File: src/rtl/sar_result_sequencer.sv
// sar_result_sequencer
// Drives back-to-back SAR conversions, averages 2^NAVG_LOG2 results per
// output word and hands the word to a valid/ready consumer.
//
// Ports
//   clk        : single clock, rising edge
//   rstn       : asynchronous active-low reset
//   en         : 1 = keep converting, 0 = stop / abort
//   go         : conversion request to the SAR logic (registered)
//   valid      : SAR conversion finished, resultp valid while high
//   resultp    : SAR result, unsigned
//   out_data   : averaged result
//   out_valid  : out_data holds an unconsumed word
//   out_ready  : downstream accepts out_data
//   overrun    : sticky, an average was dropped because out_data was full
//   timeout    : sticky, valid did not arrive within TMO cycles of go
//
// state | meaning
// IDLE  | go low, waiting for en
// CONV  | go high, waiting for valid, watchdog running
// GAP   | go low for one cycle so the SAR logic restarts

module sar_result_sequencer #(
    parameter int NBITS     = 5,
    parameter int NAVG_LOG2 = 2,
    parameter int TMO       = 64
) (
    input  logic             clk,
    input  logic             rstn,
    input  logic             en,
    output logic             go,
    input  logic             valid,
    input  logic [NBITS-1:0] resultp,
    output logic [NBITS-1:0] out_data,
    output logic             out_valid,
    input  logic             out_ready,
    output logic             overrun,
    output logic             timeout
);

    localparam int AW = NBITS + NAVG_LOG2;
    localparam int CW = NAVG_LOG2 + 1;
    localparam int WW = $clog2(TMO + 1);
    localparam logic [CW-1:0] CNT_LAST  = CW'((1 << NAVG_LOG2) - 1);
    localparam logic [WW-1:0] WDOG_LAST = WW'(TMO - 1);

    typedef enum logic [1:0] {
        IDLE = 2'd0,
        CONV = 2'd1,
        GAP  = 2'd2
    } state_t;

    state_t          state;
    logic [AW-1:0]   acc;
    logic [CW-1:0]   cnt;
    logic [WW-1:0]   wdog;
    logic            en_q;

    logic            accept;
    logic            produce;
    logic [AW-1:0]   sum;
    logic [NBITS-1:0] avg;

    // The final sum is averaged on the accepting edge, so the word is
    // visible during the GAP cycle right after the last valid.
    always_comb begin
        accept  = (state == CONV) && en && valid;
        sum     = acc + {{NAVG_LOG2{1'b0}}, resultp};
        avg     = sum[AW-1:NAVG_LOG2];
        produce = accept && (cnt == CNT_LAST);
    end

    always_ff @(posedge clk or negedge rstn) begin
        if (!rstn) begin
            state     <= IDLE;
            go        <= 1'b0;
            acc       <= '0;
            cnt       <= '0;
            wdog      <= '0;
            en_q      <= 1'b0;
            out_data  <= '0;
            out_valid <= 1'b0;
            overrun   <= 1'b0;
            timeout   <= 1'b0;
        end else begin
            en_q <= en;

            case (state)
                IDLE: begin
                    if (en && !en_q) begin
                        overrun <= 1'b0;
                        timeout <= 1'b0;
                    end
                    if (en) begin
                        state <= CONV;
                        go    <= 1'b1;
                        wdog  <= '0;
                    end
                end

                CONV: begin
                    if (!en) begin
                        state <= IDLE;
                        go    <= 1'b0;
                        acc   <= '0;
                        cnt   <= '0;
                    end else if (valid) begin
                        state <= GAP;
                        go    <= 1'b0;
                        if (produce) begin
                            acc <= '0;
                            cnt <= '0;
                        end else begin
                            acc <= sum;
                            cnt <= cnt + 1'b1;
                        end
                    end else if (wdog == WDOG_LAST) begin
                        state   <= IDLE;
                        go      <= 1'b0;
                        timeout <= 1'b1;
                        acc     <= '0;
                        cnt     <= '0;
                    end else begin
                        wdog <= wdog + 1'b1;
                    end
                end

                GAP: begin
                    if (en) begin
                        state <= CONV;
                        go    <= 1'b1;
                        wdog  <= '0;
                    end else begin
                        // Stopping between conversions also drops the partial sum.
                        state <= IDLE;
                        acc   <= '0;
                        cnt   <= '0;
                    end
                end

                default: begin
                    state <= IDLE;
                    go    <= 1'b0;
                end
            endcase

            // Output register: a new average may replace a word being
            // consumed this cycle, otherwise it is dropped and flagged.
            if (produce) begin
                if (!out_valid || out_ready) begin
                    out_data  <= avg;
                    out_valid <= 1'b1;
                end else begin
                    overrun <= 1'b1;
                end
            end else if (out_valid && out_ready) begin
                out_valid <= 1'b0;
            end
        end
    end

endmodule

File: config.mk
export PLATFORM = asap7
export DESIGN_NAME = sar_result_sequencer
export DESIGN_NICKNAME = d
export VERILOG_FILES = /design/src/rtl/sar_result_sequencer.sv
export SDC_FILE = /design/constraint.sdc
export NUM_CORES = 1
export LEC_CHECK = 0
export ABC_AREA = 1
export CAP_MARGIN = 20
export CORE_MARGIN = 1
export CORE_UTILIZATION = 62
export CORNER = BC
export DETAILED_ROUTE_END_ITERATION = 10
export DONT_BUFFER_PORTS = 1
export PLACE_DENSITY = 0.85
export SYNTH_ARGS = -nofsm -noshare
export SYNTH_HDL_FRONTEND = slang
export SYNTH_SLANG_ARGS = --single-unit
File: constraint.sdc
# times in ps, capacitances in fF
create_clock -name clk -period 250 [get_ports clk]
set_clock_uncertainty 10 [all_clocks]
set_input_delay 50 -clock clk [delete_from_list [all_inputs] [get_ports clk]]
set_output_delay 50 -clock clk [all_outputs]
set_load 2 [all_outputs]
# Word level (Yosys, flattened, before mapping)
# Index checks and enable logic that the tools add are counted.
# W data, S select, Z words.
[totals] ff_bits=29 elab_cells=88 out_inout_bits=9
[op_classes] eq_ne=14 mux=40 reduce_logical=21 addsub=3
[ops] op="$mux W7" count=9
[ops] op="$pmux W7 S2" count=2
[ops] op="$mux W1" count=16
[ops] op="$mux W3" count=5
[ops] op="$ne A2 B2 Y1 const B" count=6
[ops] op="$reduce_and A5 Y1" count=2
[ops] op="$mux W2" count=4
[ops] op="$reduce_and A2 Y1" count=4
[ops] op="$reduce_bool A2 Y1" count=4
[ops] op="$add A7 B1 Y7 const B" count=1
[ops] op="$add A7 B5 Y7" count=1
[ops] op="$eq A7 B6 Y1 const B" count=1
[ops] op="$ne A2 B1 Y1 const B" count=3
[ops] op="$pmux W2 S3" count=1
[ops] op="$pmux W3 S2" count=1
[ops] op="$logic_and A1 B1 Y1" count=5
[ops] op="$ne A4 B3 Y1 const B" count=1
[ops] op="$pmux W1 S2" count=2
[ops] op="$add A3 B1 Y3 const B" count=1
[ops] op="$eq A3 B2 Y1 const B" count=1
[ops] op="$reduce_and A3 Y1" count=1
[ops] op="$eq A2 B1 Y1 const B" count=1
[ops] op="$eq A2 B2 Y1 const B" count=1
[ops] op="$logic_not A1 Y1" count=2
[ops] op="3 further kinds" count=3

# Longest topological paths before layout
# Gate-level depths: netlist of the first run.
[logic_depth] ltp_word=8 ltp_mapped=9 mapped_depth_nobuf=9

# Least setup slack after synthesis of the first run
# Ideal clock, no wire load.
[synth_path] kind="register -> register" startpoint="register wdog[1]" endpoint="register wdog[4]" period_less_slack_ps=200.6 path_stages_with_launch=8 setup_ps=14.9 arrival_ps=175.7 slack_ps=49.4 cell_sequence="DFFASRHQNx1 -> NOR2x2 -> AND2x4 -> NAND2x2 -> OAI21x1 -> NAND2x2 -> OR2x2 -> NAND2x2"
[synth_between] elab_chain_len=5 elab_cells_between_ends=8 classes_between="1 x add/sub; 2 x eq/ne; 4 x mux; 1 x reduce/logical"
[synth_rtl] item="start: declaration" line="56" rtl="logic [WW-1:0] wdog;"
[synth_rtl] item="start signal: assignment" line="124" rtl="wdog <= wdog + 1'b1;"
[synth_rtl] item="$add A7 B1 Y7" line="124"
[synth_rtl] item="$mux W7" line="117" rtl="end else if (wdog == WDOG_LAST) begin"
[synth_rtl] item="$mux W7" line="107" rtl="end else if (valid) begin"
[synth_rtl] item="$mux W7" line="102" rtl="if (!en) begin"
[synth_rtl] item="$pmux W7 S2" line="88" rtl="case (state)"
# Parallel ways exist; a longest one is shown, timed or not. The select of a mux whose other input is x is not followed.
# A chain may end at the register's enable or synchronous reset.

# Final worst setup path of the first run
# Same ends and word-level chain as after synthesis.

==> flow_summary.ini, run 1 <==
[drt]
drcViolationCount = 0
dr.pass1.iters = 3
wl_m2_um = 129
post_drt_wl_per_cell_um = 1.53
wl_m4_um = 31
post_route_antenna_net_violation_count = 0
route.final.wire_length_um = 394
first_iter_violations = 20
routed-via-count = 1518
post_drt_via_cell_ratio = 5.88
routed-wl-m3_um = 217

[global_routing]
via_count_of_the_first_global_routing_pass = 1512
groute.usage.overall_pct = 7.64
gr-total-overflow = 0
grt_first_pass_wirelength_um = 666
grt_max_degree = 30

[layout]
synthToLayoutAreaGrowth_pct = 12.9
multi_input_area_um2 = 12.5
layout_commonest_cell = INVx1_ASAP7_75t_R
final_layout_size_suffix_gt1_share_pct = 18.9
antenna_cells_inserted = 0
regArea_um2 = 11.0
fillers = 191
most-common-layout-cells = 32 x INVx1_ASAP7_75t_R, 29 x DFFASRHQNx1_ASAP7_75t_R, 29 x TIEHIx1_ASAP7_75t_R
fin_nets = 223

[worst_setup_path]
crit_path_frequent_cell = NAND2x2_ASAP7_75t_R
critPathSlowestCell = DFFASRHQNx1_ASAP7_75t_R
timing.setup.critical_path_class = register to register
critical_path.max_fanout = 10
critical_path.endpoint_type = register
worst_path_largest_cell_delay_ps = 54
critical_path_launch_point_type = register
crit_chain = NOR2x2, AND2x4, NAND2x2, OAI21x1, NAND2x2, OR2x2, NAND2x2
critical_path_required_ps = 263
timing.critical_path.arrival_ps = 230

[place]
placement.io_buffers = 0
post-dp-hpwl_um = 311
post_place_setup_slack_ps = 37.5
gp_congestion = 0.541

[floorplan]
floorplan.io_pins = 19
die_height_um = 8.37
die_area_um2 = 70.1
floorplan.initialDensity_pct = 64.2
std_cell_rows = 23
fp.dieW_um = 8.37
fp.coreArea_um2 = 39.2

[clock_tree]
cts_made_buffers = 5
cts_buffer_depth = 2
worst_skew_pair_latency_ps = 35
cts_tree = built
htree_num_levels = 2
cts_sinks = 29
clockRootBuffer = BUFx2_ASAP7_75t_R
clk_pin_slew_ps = 19

[hold_path]
worst_hold_path_type = primary input to register

[outcome]
outcome = finished clean

[synth]
synth_sequential_area_ratio_pct = 43.7
synth_area_leaders = DFFASRHQNx1_ASAP7_75t_R 44%, NAND2x1_ASAP7_75t_R 8.3%, INVx1_ASAP7_75t_R 5.6%
postSynth.asyncResetShare_pct = 100
syn_inst = 175
synthDominantAreaCellType = DFFASRHQNx1_ASAP7_75t_R
synthesis.yosys.warnings = 1
synth.top_cell.area_share_pct = 43.7
post_synth_instance_area_um2 = 25.2
synth_cell_types = 31
postSynthAreaPerCell_um2 = 0.144
synth_ff_type = DFFASRHQNx1_ASAP7_75t_R
number_of_storage_elements_in_the_synthesis_netlist = 29

[sta]
fmax_ghz = 4.61
timing_worst_slew_pin_value_ps = 92.4
setup-violations-final = 0
timing_hold_violations_final = 0
timing.final.crit_period_ps = 217
grt_setup_unrepaired = false
timing.setup.tns_ps = 0
layout_worst_path_cycle_share_pct = 86.7
max_slew_headroom_pct = 71.1
final_max_slew_viol_count = 0
final_critical_path_setup_slack_ps = 33.2

[power_and_ir_drop]
peakVddDrop_mv = 4.30
cellLeakagePower_nw = 13.2
pwr_per_cell_area_nw_per_um2 = 13900

[job]
timing.max_cap.violations = 0
## kinds of logic after synthesis
kind of cell | after synthesis | share of synthesized area (%)
AO/OA/AOI/OAI | 39 | 17.1
XOR/XNOR | 9 | 5.73
adder cells (fa/ha/maj) | 2 | 1.33
buffers and inverters | 34 | 6.43
flip-flops | 29 | 43.7
other | 1 | 0.174
AND/OR/NAND/NOR | 61 | 25.5
## Yosys cell counts, types with 2 or more instances
master	count
AO21x1_ASAP7_75t_R	12
AND2x2_ASAP7_75t_R	4
NOR2x1_ASAP7_75t_R	14
AOI21x1_ASAP7_75t_R	8
XNOR2x2_ASAP7_75t_R	3
OAI21x1_ASAP7_75t_R	11
NAND3x2_ASAP7_75t_R	2
NAND2x2_ASAP7_75t_R	3
OAI22x1_ASAP7_75t_R	4
INVx1_ASAP7_75t_R	32
NOR2x2_ASAP7_75t_R	2
XOR2x2_ASAP7_75t_R	6
DFFASRHQNx1_ASAP7_75t_R	29
NAND2x1_ASAP7_75t_R	24
OA21x2_ASAP7_75t_R	2
OR2x2_ASAP7_75t_R	2
AND3x1_ASAP7_75t_R	3
## metal layers
metal	vias up	part of all wire [%]	track usage [%]
M7	-	0	0
M5	0	3.8	2.73
M1	588	-	-
M3	69	55	17.1
M4	21	7.9	2.48
M2	840	33	14.9
M6	0	0	0
## worst paths after layout
| path | end | cells after the start | slack, ps | start |
|---|---|---|---|---|
| max | wdog[4] | 7 | 33 | wdog[1] |
| min | acc[1] | 2 | 11 | resultp[1] |
| max reg2reg | wdog[4] | 7 | 33 | wdog[1] |
| min reg2reg | cnt[2] | 1 | 28 | cnt[2] |
| max in group asynchronous | wdog[2] | 1 | 194 | rstn |
| min in group asynchronous | cnt[1] | 1 | 17 | rstn |
## through the flow
stage | util [%] | instance area (um2) | cells | hold slack [ps] | power (mW)
floorplan | - | 26.4 | 203 | 23.1 | 0.281
finish | 72.5 | 28.4 | 258 | 10.8 | 0.396
CTS | 72.3 | 28.4 | 257 | 1.41 | 0.397
detailed placement | 70.3 | 27.6 | 248 | 23.6 | 0.289
global route | 72.5 | 28.4 | 258 | 9.60 | 0.410
global placement | 70.3 | 27.6 | 248 | 23.7 | 0.286
## flip-flops by register name, indices dropped and copies added, names as in the netlist
name / flops
en_q: 1
timeout: 1
overrun: 1
cnt: 3
acc: 7
out_valid: 1
go: 1
out_data: 5
state: 2
wdog: 7
## area by class of cell
class                      count  area share [%]
inverter                      33            5.18
tie                           29            4.46
timing repair buffer           3           0.769
sequential                    29            38.7
tap                           46            4.72
clock buffer                   7            2.15
multi-input combinational    111            44.1
## critical path, delay by kind of cell (launching register included)
family             cells  cell delay (ps)
AOI/OAI and AO/OA      1               37
DFF                    1               54
and+or+nand+nor        6              101
## what timing repair did
| item | in CTS | in global routing |
|---|---|---|
| hold buffers | 2 | 1 |
| setup endpoints to repair | 0 | 0 |
| setup buffers | 0 | 0 |
| resized for setup | 0 | 0 |
| endpoints found under the hold margin | 30 | 1 |
## report_power, final
part | switching [mW] | internal, mW | total [mW] | leakage (nW)
sequential | 0.0210 | 0.137 | 0.158 | 3.00
clock | 0.0564 | 0.0498 | 0.106 | 0.413
combinational | 0.0799 | 0.0523 | 0.132 | 9.78
total | 0.157 | 0.239 | 0.396 | 13.2
No activity file was read; power rests on OpenSTA's default activity.
==> run 2: changes to the inputs <==
--- a/config.mk
+++ b/config.mk
@@ -7,11 +7,13 @@
 export LEC_CHECK = 0
 export ABC_AREA = 1
 export CAP_MARGIN = 20
+export CORE_ASPECT_RATIO = 1.5
 export CORE_MARGIN = 1
 export CORE_UTILIZATION = 62
 export CORNER = BC
 export DETAILED_ROUTE_END_ITERATION = 10
 export DONT_BUFFER_PORTS = 1
+export MAX_ROUTING_LAYER = M5
 export PLACE_DENSITY = 0.85
 export SYNTH_ARGS = -nofsm -noshare
 export SYNTH_HDL_FRONTEND = slang
==> run 2 against run 1 <==
Effect of this change:
- die area increased by 0.76%
- combinational power is essentially flat
- via count shrank 4.3%
- non-clock buffer count unchanged
- sequential power about the same
- flip-flop and latch count did not move
- critical path depth did not move
- maximum frequency increased by 1.0%
- hold slack gained 0.73 ps
- first-iteration DRC count rose by 5.0%
==> flow_summary.ini, run 2 (synthesis results as in run 1) <==
[layout]
fillers = 202
most-common-layout-cells = 32 x INVx1_ASAP7_75t_R, 29 x DFFASRHQNx1_ASAP7_75t_R, 29 x TIEHIx1_ASAP7_75t_R
layout_commonest_cell = INVx1_ASAP7_75t_R
regArea_um2 = 11.0
multi_input_area_um2 = 12.5
synthToLayoutAreaGrowth_pct = 14.1
antenna_cells_inserted = 0
layout_top_registers = acc x7, wdog x7, out_data x5
fin_nets = 223
final_layout_size_suffix_gt1_share_pct = 18.9

[global_routing]
gr-total-overflow = 0
groute.usage.overall_pct = 9.67
grt_max_degree = 30
grt_first_pass_wirelength_um = 655
via_count_of_the_first_global_routing_pass = 1489

[worst_setup_path]
r2r_worst_path_depth = 7
timing.critical_path.arrival_ps = 229
critical_path.max_fanout = 10
critical_path.endpoint_type = register
timing.setup.critical_path_class = register to register
critical_path_required_ps = 264
critical_path_launch_point_type = register

[power_and_ir_drop]
power.share.clock_pct = 26.5
design_power_total_uw = 395
cellLeakagePower_nw = 13.2
peakVddDrop_mv = 6.30
internal_power_uw = 239
netSwitchingPower_uw = 156
share_seq_of_total_power_pct = 39.9
portion_of_total_power_attributed_to_combinational_logic_pct = 33.6
sw_share_pct = 39.6
pwr_per_cell_area_nw_per_um2 = 13800

[floorplan]
floorplan.initialDensity_pct = 64.9
die_height_um = 9.81
die_area_um2 = 70.6
floorplan.io_pins = 19
fp.coreArea_um2 = 38.8
fp.dieW_um = 7.20
std_cell_rows = 28

[clock_tree]
cts_made_buffers = 5
clk_pin_slew_ps = 18
cts_hold_buffers = 2
cts_resized = 0
worst_skew_pair_latency_ps = 36
cts_setup_buffers = 0
clockRootBuffer = BUFx2_ASAP7_75t_R
cts_buffer_depth = 2
cts_tree = built
htree_num_levels = 2
cts_sinks = 29

[sta]
timing_hold_violations_final = 0
setup-violations-final = 0
timing.setup.tns_ps = 0
whs_ps = 11.5
fmax_ghz = 4.66
final_max_slew_viol_count = 0
grt_setup_unrepaired = false
max_slew_headroom_pct = 70.9
timing.final.crit_period_ps = 215
layout_worst_path_cycle_share_pct = 85.8
timing_worst_slew_pin_value_ps = 93.1

[drt]
routed-wl-m3_um = 229
routed-via-count = 1452
route.final.wire_length_um = 387
first_iter_violations = 21
post_drt_wl_per_cell_um = 1.44
dr.pass1.iters = 2
post_drt_via_cell_ratio = 5.42
wl_m2_um = 117
drcViolationCount = 0
wl_m4_um = 25
post_route_antenna_net_violation_count = 0

[outcome]
outcome = finished clean

[job]
timing.max_cap.violations = 0

[place]
gp_congestion = 0.515
placement.io_buffers = 0
post-dp-hpwl_um = 323

[hold_path]
worst_hold_path.num_cells = 2
worst_hold_path_type = primary input to register
[run 2: cell counts in the layout (fill, tap and decap cells not counted)]
Identical to the previous run, type by type.
[run 2: worst paths after layout]
path                            start     endpoint  slack [ps]
setup / recovery              wdog[1]      wdog[4]          35
hold / removal             resultp[0]       acc[0]          12
setup reg to reg              wdog[1]      wdog[4]          35
hold reg to reg                cnt[2]       cnt[2]          29
max in group asynchronous        rstn    out_valid         193
min in group asynchronous        rstn  out_data[1]          15
[run 2: per-stage QoR]
step	instances	setup slack, ps	util (%)	area, um2
after floorplan	203	49.4	-	26.4
after CTS	267	36.2	73.9	28.6
final	268	35.4	74.1	28.7
after global routing	268	28.9	74.1	28.7
after detailed placement	258	38.1	71.9	27.9
after global placement	258	40.9	71.9	27.9
[run 2: power groups by stage]
stage	clock, mW	sequential [mW]	combinational [mW]
after floorplan	0	0.159	0.122
after global placement	0	0.160	0.125
after detailed placement	0	0.161	0.128
after CTS	0.107	0.158	0.133
after global routing	0.112	0.159	0.139
final	0.105	0.158	0.133
[run 2: worst max-delay path, cell delays in order (launching register included)]
cell and delay [ps]:
DFFASRHQNx1_ASAP7_75t_R 54, NOR2x2_ASAP7_75t_R 15, AND2x4_ASAP7_75t_R 19, NAND2x2_ASAP7_75t_R 8, OAI21x1_ASAP7_75t_R 36, NAND2x2_ASAP7_75t_R 25, OR2x2_ASAP7_75t_R 26, NAND2x2_ASAP7_75t_R 9
[run 2: cell type report]
type / instances / area share, %
Clock buffer: 7 / 2.13
Inverter: 33 / 5.13
Multi-Input combinational cell: 111 / 43.6
Sequential cell: 29 / 38.3
Tap cell: 56 / 5.69
Tie cell: 29 / 4.42
Timing Repair Buffer: 3 / 0.761
[run 2: per-layer routing]
| metal | vias up | GRT usage [%] | share of wire (%) |
|---|---|---|---|
| M7 | - | - | 0 |
| M2 | 789 | 12.8 | 30 |
| M5 | 0 | 2.83 | 3.6 |
| M3 | 57 | 16.9 | 59 |
| M6 | 0 | - | 0 |
| M4 | 18 | 3.32 | 6.5 |
| M1 | 588 | - | - |
==> run 3: changes to the inputs <==
==> constraint.sdc (replaced) <==
# times in ps, capacitances in fF
create_clock -name clk -period 218 [get_ports clk]
set_clock_uncertainty 10 [all_clocks]
set_input_delay 43.6 -clock clk [delete_from_list [all_inputs] [get_ports clk]]
set_output_delay 43.6 -clock clk [all_outputs]
set_load 2 [all_outputs]
==> run 3 against run 2 <==
Effect of this change:
- power grew 15%
- wire length down 1.0%
- first-iteration DRC count shrank 19%
- clock-buffer cell count stayed put
- critical endpoint is now acc[6]
- register-to-register slack worse by 24 ps
- non-clock buffer count grew 2
- clock power increased by 16%
- sequential share of layout area down 0.23 points
- global-route usage is 0.079 points lower
- cell area grew 0.61%
- maximum frequency is 3.7% higher
==> flow_summary.ini, run 3 (synthesis results as in run 1) <==
[outcome]
outcome = finished clean

[global_routing]
grt_max_degree = 30
grt_first_pass_wirelength_um = 650
groute.usage.overall_pct = 9.59
gr-total-overflow = 0
via_count_of_the_first_global_routing_pass = 1510

[sta]
timing.setup.tns_ps = 0
whs_ps = 4.61
timing_hold_violations_final = 0
layout_worst_path_cycle_share_pct = 94.9
grt_setup_unrepaired = false
fmax_ghz = 4.83
timing.final.crit_period_ps = 207
final_max_slew_viol_count = 0
timing_worst_slew_pin_value_ps = 101
setup-violations-final = 0
max_slew_headroom_pct = 68.4

[clock_tree]
cts_sinks = 29
htree_num_levels = 2
cts_buffer_depth = 2
cts_hold_buffers = 3
cts_resized = 0
clk_pin_slew_ps = 19
cts_made_buffers = 5
cts_tree = built
cts_setup_buffers = 0
worst_skew_pair_latency_ps = 36
clockRootBuffer = BUFx2_ASAP7_75t_R

[drt]
post_drt_via_cell_ratio = 5.60
drcViolationCount = 0
route.final.wire_length_um = 383
dr.pass1.iters = 3
first_iter_violations = 17
routed-via-count = 1511
post_route_antenna_net_violation_count = 0
post_drt_wl_per_cell_um = 1.42

[layout]
multi_input_area_um2 = 12.5
fin_nets = 225
regArea_um2 = 11.0
antenna_cells_inserted = 0
most-common-layout-cells = 32 x INVx1_ASAP7_75t_R, 29 x DFFASRHQNx1_ASAP7_75t_R, 29 x TIEHIx1_ASAP7_75t_R
synthToLayoutAreaGrowth_pct = 14.8
fillers = 193
layout_commonest_cell = INVx1_ASAP7_75t_R
final-instance-count-excl-fill = 270
final_layout_size_suffix_gt1_share_pct = 19.6
final_cell_area_um2 = 28.9
layout_top_registers = acc x7, wdog x7, out_data x5

[floorplan]
floorplan.initialDensity_pct = 64.9
die_area_um2 = 70.6
fp.dieW_um = 7.20
std_cell_rows = 28
floorplan.io_pins = 19
die_height_um = 9.81
fp.coreArea_um2 = 38.8

[power_and_ir_drop]
pwr_per_cell_area_nw_per_um2 = 15800
peakVddDrop_mv = 4.46
cellLeakagePower_nw = 13.4
design_power_total_uw = 457

[place]
placed_cells = 260
post-dp-hpwl_um = 307
placement.io_buffers = 0
gp_congestion = 0.528
placed_cell_area_um2 = 28.1

[worst_setup_path]
critical_path_required_ps = 230
critical_path.endpoint_type = register
timing.critical_path.arrival_ps = 219
critical_path_launch_point_type = register
timing.setup.critical_path_class = register to register
critical_path.max_fanout = 3

[hold_path]
worst_hold_path_type = primary input to register

[job]
timing.max_cap.violations = 0
-- run 3: final cells by class --
class,count,area share (%)
tie,29,4.39
clock buffer,7,2.12
multi-input combinational,111,43.3
inverter,33,5.10
tap,56,5.65
sequential,29,38.0
timing repair buffer,5,1.36
-- run 3: worst paths after layout --
path                            from  cells after the start  slack [ps]           to
setup / recovery              acc[0]                      9          11       acc[6]
hold / removal             out_ready                      2           5    out_valid
setup reg to reg              acc[0]                      9          11       acc[6]
hold reg to reg               cnt[2]                      1          27       cnt[2]
max in group asynchronous       rstn                      1         165      overrun
min in group asynchronous       rstn                      1           8  out_data[1]
-- run 3: metrics by stage --
step / setup slack (ps) / util (%)
finish: 11.0 / 74.5
global route: 3.19 / 74.5
CTS: 11.0 / 74.5
detailed placement: 14.7 / 72.4
global placement: 18.4 / 72.4
floorplan: 17.4 / -
-- run 3: layer usage --
layer | routed length [um] | share of wire (%) | vias to the layer above | GRT usage [%]
M7 | 0 | 0 | - | -
M6 | 0 | 0 | 0 | -
M5 | 17 | 4.4 | 0 | 3.40
M4 | 24 | 6.3 | 19 | 2.42
M3 | 224 | 58 | 63 | 16.8
M2 | 116 | 30 | 836 | 12.9
M1 | - | - | 593 | -
-- run 3: where the power goes --
group          leakage (nW)  internal [mW]  total (mW)  switching, mW
registers              3.00          0.157       0.181         0.0239
logic                  9.98         0.0617       0.154         0.0925
clock network         0.413         0.0571       0.122         0.0644
-- run 3: critical path, stage by stage (launching register included) --
cell,delay [ps]
DFFASRHQNx1_ASAP7_75t_R,50
INVx1_ASAP7_75t_R,10
NAND2x1_ASAP7_75t_R,12
INVx1_ASAP7_75t_R,10
FAx1_ASAP7_75t_R,25
NOR2x1_ASAP7_75t_R,17
NAND2x1_ASAP7_75t_R,15
AOI21x1_ASAP7_75t_R,11
XOR2x2_ASAP7_75t_R,23
OAI21x1_ASAP7_75t_R,9
